**src/rtl/serial_logic8_pkg.sv**
```systemverilog
// Shared definitions for the bit-serial logic engine: op codes and FSM state encodings.
package serial_logic8_pkg;

  localparam logic [1:0] OP_AND  = 2'b00;
  localparam logic [1:0] OP_OR   = 2'b01;
  localparam logic [1:0] OP_XOR  = 2'b10;
  localparam logic [1:0] OP_NAND = 2'b11;

  typedef enum logic [1:0] {
    ST_IDLE = 2'b00,
    ST_RUN  = 2'b01,
    ST_DONE = 2'b10
  } state_t;

endpackage

```
**src/rtl/serial_logic8_bit_logic.sv**
```systemverilog
// Single 1-bit logic cell: every gate evaluated in parallel, op code picks one through a 4:1 mux.
module bit_logic
  import serial_logic8_pkg::*;
(
  input  logic [1:0] op_i,
  input  logic       a_i,
  input  logic       b_i,
  output logic       y_o
);

  logic and_w, or_w, xor_w, nand_w;

  assign and_w  = a_i & b_i;
  assign or_w   = a_i | b_i;
  assign xor_w  = a_i ^ b_i;
  assign nand_w = ~and_w;

  always_comb begin
    y_o = and_w;
    case (op_i)
      OP_AND:  y_o = and_w;
      OP_OR:   y_o = or_w;
      OP_XOR:  y_o = xor_w;
      OP_NAND: y_o = nand_w;
      default: y_o = and_w;
    endcase
  end

endmodule

```
**src/rtl/serial_logic8.sv**
```systemverilog
// Bit-serial bitwise logic engine: one result bit per clock, LSB first, valid/ready on both sides.
module serial_logic8
  import serial_logic8_pkg::*;
#(
  parameter int WIDTH = 8
) (
  input  logic             clk,
  input  logic             reset,
  input  logic             in_valid,
  output logic             in_ready,
  input  logic [WIDTH-1:0] inA,
  input  logic [WIDTH-1:0] inB,
  input  logic [1:0]       op,
  output logic             out_valid,
  input  logic             out_ready,
  output logic [WIDTH-1:0] out,
  output logic             out_zero,
  output logic             busy
);

  localparam int CNT_W = $clog2(WIDTH + 1);

  state_t           state_q;
  logic [CNT_W-1:0] cnt_q;
  logic [WIDTH-1:0] a_q, b_q, res_q, out_q;
  logic [1:0]       op_q;
  logic             out_zero_q;
  logic             bit_d;
  logic [WIDTH-1:0] res_d;

  bit_logic u_cell (
    .op_i (op_q),
    .a_i  (a_q[0]),
    .b_i  (b_q[0]),
    .y_o  (bit_d)
  );

  assign res_d = {bit_d, res_q[WIDTH-1:1]};

  always_ff @(posedge clk) begin
    if (reset) begin
      state_q    <= ST_IDLE;
      cnt_q      <= '0;
      a_q        <= '0;
      b_q        <= '0;
      res_q      <= '0;
      op_q       <= OP_AND;
      out_q      <= '0;
      out_zero_q <= 1'b0;
    end else begin
      case (state_q)
        ST_IDLE: begin
          if (in_valid) begin
            a_q     <= inA;
            b_q     <= inB;
            op_q    <= op;
            res_q   <= '0;
            cnt_q   <= '0;
            state_q <= ST_RUN;
          end
        end
        ST_RUN: begin
          a_q   <= a_q >> 1;
          b_q   <= b_q >> 1;
          res_q <= res_d;
          cnt_q <= cnt_q + CNT_W'(1);
          // The last bit is folded straight into the output register on the final RUN edge.
          if (cnt_q == CNT_W'(WIDTH - 1)) begin
            out_q      <= res_d;
            out_zero_q <= (res_d == '0);
            state_q    <= ST_DONE;
          end
        end
        ST_DONE: begin
          if (out_ready) begin
            out_zero_q <= 1'b0;
            state_q    <= ST_IDLE;
          end
        end
        default: state_q <= ST_IDLE;
      endcase
    end
  end

  assign in_ready  = (state_q == ST_IDLE);
  assign out_valid = (state_q == ST_DONE);
  assign busy      = (state_q != ST_IDLE);
  assign out       = out_q;
  assign out_zero  = out_zero_q;

endmodule
```
**config.mk**
```make
export PLATFORM = ihp-sg13g2
export DESIGN_NAME = serial_logic8
export DESIGN_NICKNAME = d
export VERILOG_FILES = /design/src/rtl/serial_logic8_pkg.sv /design/src/rtl/serial_logic8_bit_logic.sv /design/src/rtl/serial_logic8.sv
export SDC_FILE = /design/constraint.sdc
export NUM_CORES = 1
export LEC_CHECK = 0
export BUFFER_PORTS_ARGS = -buffer_cell sg13g2_buf_1
export CAP_MARGIN = 5
export CORE_UTILIZATION = 50
export DETAILED_ROUTE_END_ITERATION = 6
export PLACE_DENSITY_LB_ADDON = 0.25
export REMOVE_ABC_BUFFERS = 1
export SKIP_LAST_GASP = 1
export SYNTH_ARGS = -nofsm -noshare
export SYNTH_HDL_FRONTEND = slang
export SYNTH_HIERARCHICAL = 1
export SYNTH_SLANG_ARGS = --single-unit
```
**constraint.sdc**
```tcl
create_clock -name clk -period 1.01 [get_ports clk]
set_input_delay 0.0505 -clock clk [delete_from_list [all_inputs] [get_ports clk]]
set_output_delay 0.0505 -clock clk [all_outputs]
set_load 0.02 [all_outputs]
```
==> results of run 1 <==
-- where the power goes --
part / switching, W / internal (W)
registers: 0.0000222 / 0.00222
clock network: 0.000340 / 0.000326
logic: 0.000134 / 0.000122
-- worst min-delay path, cell delays in order --
cell and delay (ns):
buf_1 0.06, a22oi_1 0.07, nor2_1 0.03
-- logic make-up (layout without fill, tap and decap cells) --
kind of cell    count (synthesis)  in the layout
mux                            19             19
other cells                     1             40
simple gates                   95             95
flops                          40             40
compound gates                 29             29
buf+inv                        15             81
-- state kept, by name, summed over array words and instances, names as in the netlist --
signal    count
a_q           8
b_q           8
cnt_q         4
op_q          2
out           8
out_zero      1
res_q         7
state_q       2
-- stage by stage --
| step | setup slack (ns) | instance area [um^2] | instances | total power, W |
|---|---|---|---|---|
| after global routing | -0.1868 | 4371 | 304 | 0.003269 |
| after CTS | -0.09276 | 4333 | 303 | 0.003173 |
| after floorplan | -0.2379 | 3683 | 226 | 0.002413 |
| after global placement | -0.07775 | 4188 | 294 | 0.002501 |
| after detailed placement | -0.09479 | 4188 | 294 | 0.002508 |
| final | -0.1048 | 4371 | 304 | 0.003159 |
-- area by class of cell --
cell class | count | area [um^2] | share of cell area
flip-flops and latches | 40 | 1963 | 0.4491
clock buffers | 9 | 130.6 | 0.02989
tie cells | 40 | 290.3 | 0.06642
inverters | 3 | 16.33 | 0.003736
multi-input cells | 143 | 1439 | 0.3292
repair buffers | 69 | 531.6 | 0.1216
-- cell usage in the layout (no fill, tap or decap), drive strengths merged, types with 2 or more instances in the layout --
master	count
a21oi	14
and2	2
nand2	17
inv	3
nor3	17
nand2b	2
mux2	19
or4	2
a21o	2
buf	78
nand3	2
a22oi	12
nor2b	4
dfrbpq	40
nor2	46
tiehi	40
-- worst max-delay path by stage --
stage                            end  slack [ns]
2_1_floorplan  out_zero$_SDFFE_PP0P_       -0.24
3_3_place_gp   out_zero$_SDFFE_PP0P_       -0.08
3_5_place_dp   out_zero$_SDFFE_PP0P_       -0.09
4_1_cts        out_zero$_SDFFE_PP0P_       -0.09
5_1_grt        out_zero$_SDFFE_PP0P_       -0.19
6_report       out_zero$_SDFFE_PP0P_       -0.10
-- layer usage --
metal   track usage  wire (um)  part of all wire  vias to the layer above
Metal3      0.09362       2434              0.42                       19
Metal4            0         75             0.013                        0
Metal2       0.1547       3279              0.57                      632
Metal1            -          -                 -                      889
Metal5            0          0                 0                        -
-- what timing repair did --
action / 4_1_cts / 5_1_grt
setup buffers: 0 / 1
resized for setup: 3 / 10
endpoints found under the setup margin: 1 / 29
pin swaps: 0 / 2
==> out/metrics.csv, run 1 <==
metric;value;unit
outcome;finished, violations left;
failing checks;setup timing;
1st-pass router iterations;4;
CP most frequent cell;or4_1;
Final nets;328;
Initial Util;0.5315;
area delta synth->final;24.75;%
Final min period;1.115;ns
reg-to-reg startpoint;a_q[0]$_SDFFE_PP0P_;
First DRT Iteration DRCs;75;
antenna violations before repair;0;
Hold Path Sink;b_q[7]$_SDFFE_PP0P_;
setup violators final;1;
number of global-route vias before repair;1603;
DRT antenna net count;0;
hold_ws;0.01798;ns
final hold viol count;0;
ranking of synthesized cells by instance count;nor2_1, dfrbpq_1, mux2_1, nand2_1, nor3_1;
flop2flop setup slack;-0.10;ns
P_leak;155.4;nW
fillers;348;
RSZ-0062 raised after global routing;true;
Max Slew Vio Count;0;
Final period util;1.104;
CP Cell Sequence;a21o_1 > a21oi_1 > nor2_1 > or4_1 > or4_1 > nor4_2 > mux2_1;
deepest clock path buffer count;2;
CTS H-Tree Depth;3;
Compound-Gate Fraction of Synth Area;0.08481;
critical path depth in cells;7;
Seq cells post-synth;40;
fmax;0.8970;GHz
Clk pin slew, worst setup/hold paths;0.04;ns
root buffer cell;buf_4;
Cell variety after synth;25;
main combinational cell family by area after synthesis;simple AND/OR/NAND/NOR gates;
Req. time, crit path;1.12;ns
Critical Path AT;1.22;ns
r2r endpoint;out_zero$_SDFFE_PP0P_;
tapcells inserted;0;
Hold Path Origin;inB[7];
Yosys top cell by area;dfrbpq_1;
number of I/O port buffers;33;
Fin Clk Skew;0.006830;ns
Crit. Startpoint;a_q[0]$_SDFFE_PP0P_;
WL/cell;19.04;um
maxcap violations;0;
setup slack after layout;-0.1048;ns
HPWL after DPL;4515;um
I/O pin count;34;
simple-gate portion of the synthesized area;0.2206;
gpl congestion;0.4939;
Syn Inst Count;199;
maximum VDD drop;4.188;mV
full die area;0.01409;mm^2
CP Launch Type;register;
crit path kind;reg2reg;
area share of the largest cell type after synthesis;0.5594;
Die H;118.7;um
worst r2r path cells;7;
CP max-delay cell;dfrbpq_2;
largest net degree at the start of global routing;9;
Main synth FF type;dfrbpq_1;
Mapped Area;0.003504;mm^2
row count;21;
CTS tree;done;
Routed Wire Length;5789;um
CTS Buf Count;9;
max incr delay on CP;0.19;ns
delay-heaviest family, CP;simple AND/OR/NAND/NOR gates;
worst-skew pair later-pin latency;0.23;ns
pins over their fanout limit;0;
grt ovf;0;
DRC errors left;0;
Worst Setup End Kind;register;
sequential area share after synthesis;0.5594;
first-pass GRT wire length;9403;um
final core occ;0.6631;
Buf/Inv on CP;0;
post-synthesis xor/xnor area fraction;0;
mean post-synth cell area;17.61;um^2
power density cells;722.8;mW/mm^2
CTS Sinks;40;
total number of vias;1540;
CP max FO;4;
Synth area leaders;dfrbpq_1, nor2_1, mux2_1;
Vias per Instance;5.066;
fraction of layout cells with a size suffix above 1;0.08882;
hold depth;3;
Die Wd;118.7;um
Min-Delay Path Class;in2reg;
top-count cell post-synth;nor2_1;
gr usage total;0.06022;
worst-margin pin slew;0.2877;ns
Rel. slew slack;0.8853;
mux cell area share after synthesis;0.09893;
Ys Warns;4;
hold buffer count at cts;0;
core area;0.006592;mm^2
Antenna diodes;0;
Setup TNS Final;-0.1048;ns
No activity file was read; power rests on OpenSTA's default activity.
==> run 2, diff against run 1 <==
--- a/config.mk
+++ b/config.mk
@@ -7,7 +7,9 @@
 export LEC_CHECK = 0
 export BUFFER_PORTS_ARGS = -buffer_cell sg13g2_buf_1
 export CAP_MARGIN = 5
-export CORE_UTILIZATION = 50
+export CELL_PAD_IN_SITES_DETAIL_PLACEMENT = 1
+export CELL_PAD_IN_SITES_GLOBAL_PLACEMENT = 1
+export CORE_UTILIZATION = 40
 export DETAILED_ROUTE_END_ITERATION = 6
 export PLACE_DENSITY_LB_ADDON = 0.25
 export REMOVE_ABC_BUFFERS = 1
==> out/metrics.csv, run 2 (synthesis results as in run 1) <==
metric;value;unit;change
Worst Setup End Kind;register;;unchanged
hold buffer count at cts;0;;unchanged
antenna violations before repair;0;;unchanged
Critical Path AT;1.24;ns;was 1.22 ns
core area;0.008448;mm^2;was 0.006592 mm^2
Power Total;0.003190;W;was 0.003159 W
Register Area;0.001967;mm^2;was 0.001963 mm^2
RSZ-0062 raised after global routing;true;;unchanged
final hold viol count;0;;unchanged
pins over their fanout limit;0;;unchanged
Die H;128.6;um;was 118.7 um
DRT antenna net count;0;;unchanged
CP Launch Type;register;;unchanged
Fin Clk Skew;0.006103;ns;was 0.006830 ns
deepest clock path buffer count;2;;unchanged
P_int;0.002680;W;was 0.002663 W
Initial Util;0.4147;;was 0.5315
CTS H-Tree Depth;3;;unchanged
final instance area;0.004473;mm^2;was 0.004371 mm^2
I/O pin count;34;;unchanged
pre-CTS setup slack;-0.1284;ns;was -0.09479 ns
HPWL after DPL;5140;um;was 4515 um
Rel. slew slack;0.9358;;was 0.8853
WL/cell;21.20;um;was 19.04 um
multi-input logic area;0.001453;mm^2;was 0.001439 mm^2
first-pass GRT wire length;10710;um;was 9403 um
area delta synth->final;27.65;%;was 24.75%
largest net degree at the start of global routing;9;;unchanged
number of global-route vias before repair;1774;;was 1603
Final min period;1.141;ns;was 1.115 ns
Req. time, crit path;1.11;ns;was 1.12 ns
CTS Buf Count;9;;unchanged
P_leak;236.7;nW;was 155.4 nW
DRC errors left;0;;unchanged
Sequential Power Share;0.701;;was 0.708
First DRT Iteration DRCs;43;;was 75
Final period util;1.130;;was 1.104
worst-margin pin slew;0.1609;ns;was 0.2877 ns
row count;24;;was 21
fin cells;309;;was 304
placed cell areas;0.004278;mm^2;was 0.004188 mm^2
Clk pin slew, worst setup/hold paths;0.05;ns;was 0.04 ns
number of I/O port buffers;33;;unchanged
Antenna diodes;0;;unchanged
outcome;finished, violations left;;unchanged
Metal4 WL;31;um;was 75 um
crit path kind;reg2reg;;unchanged
Die Wd;128.6;um;was 118.7 um
Inst Count DP;298;;was 294
WL Metal2;3680;um;was 3279 um
tapcells inserted;0;;unchanged
fillers;590;;was 348
CP max FO;3;;was 4
Switch Pwr;0.0005101;W;was 0.0004961 W
fraction of layout cells with a size suffix above 1;0.1327;;was 0.08882
power density cells;713.3;mW/mm^2;was 722.8 mW/mm^2
Metal3 wire len;2839;um;was 2434 um
Min-Delay Path Class;in2reg;;unchanged
Final nets;333;;was 328
total number of vias;1601;;was 1540
CTS Sinks;40;;unchanged
setup slack after layout;-0.1311;ns;was -0.1048 ns
maxcap violations;0;;unchanged
root buffer cell;buf_4;;unchanged
grt ovf;0;;unchanged
failing checks;setup timing;;unchanged
Max Slew Vio Count;0;;unchanged
fmax;0.8764;GHz;was 0.8970 GHz
worst-skew pair later-pin latency;0.22;ns;was 0.23 ns
commonest non-fill, non-tap cell in the layout;buf_1;;unchanged
clock power share;0.210;;was 0.211
setup violators final;1;;unchanged
sw frac;0.1599;;was 0.1570
Routed Wire Length;6551;um;was 5789 um
1st-pass router iterations;4;;unchanged
gr usage total;0.05791;;was 0.06022
full die area;0.01654;mm^2;was 0.01409 mm^2
maximum VDD drop;6.368;mV;was 4.188 mV
CTS tree;done;;unchanged
gpl congestion;0.4919;;was 0.4939
Gate power share;0.088;;was 0.081
Vias per Instance;5.181;;was 5.066
most frequent cells in the layout;buf_1, nor2_1, tiehi, dfrbpq_1, mux2_1;;unchanged
## run 2: path summary, 6_finish.rpt
kind | from | endpoint | slack (ns) | depth (start not counted)
setup / recovery | op_q[0]$_SDFFE_PP0P_ | out_zero$_SDFFE_PP0P_ | -0.13 | 7
hold / removal | inA[7] | a_q[7]$_SDFFE_PP0P_ | 0.03 | 3
setup reg to reg | op_q[0]$_SDFFE_PP0P_ | out_zero$_SDFFE_PP0P_ | -0.13 | 7
hold reg to reg | out[1]$_SDFFE_PP0P_ | out[1]$_SDFFE_PP0P_ | 0.29 | 2
## run 2: metrics by stage
stage,utilization,hold slack [ns],setup TNS [ns]
final,0.5294,0.02672,-0.1311
after CTS,0.5238,0.02214,-0.1163
after floorplan,-,0.1032,-2.969
after detailed placement,0.5064,0.2620,-0.1284
after global routing,0.5294,0.02101,-0.2586
after global placement,0.5064,0.2499,-0.09145
## run 2: area by class of cell
cell class,instances,share of cell area
repair buffers,74,0.1375
tie cells,40,0.06491
clock buffers,9,0.02921
multi-input cells,143,0.3249
inverters,3,0.003651
flip-flops and latches,40,0.4398
## run 2: layer usage
metal / part of all wire / GRT usage / up-vias
Metal1: - / - / 895
Metal2: 0.56 / 0.1501 / 700
Metal3: 0.43 / 0.08876 / 6
Metal4: 0.0047 / 0 / 0
Metal5: 0 / 0 / -
## run 2: critical path, stage by stage (launching register included)
cell	delay [ns]
dfrbpq_2	0.19
or2_1	0.12
o21ai_1	0.09
nor2_1	0.06
or4_1	0.16
or4_1	0.18
nor4_2	0.10
mux2_1	0.12
## run 2: what timing repair did
item	in CTS	in global routing
endpoints found under the setup margin	2	23
setup buffers	0	2
pin swaps	0	3
gates resized for setup	4	11
## run 2: power by group through the flow
stage	registers, W	clock network, W	logic, W
global route	0.00224	0.000771	0.000315
detailed placement	0.00226	0	0.000276
finish	0.00224	0.000671	0.000281
CTS	0.00224	0.000706	0.000278
global placement	0.00226	0	0.000270
floorplan	0.00226	0	0.000157
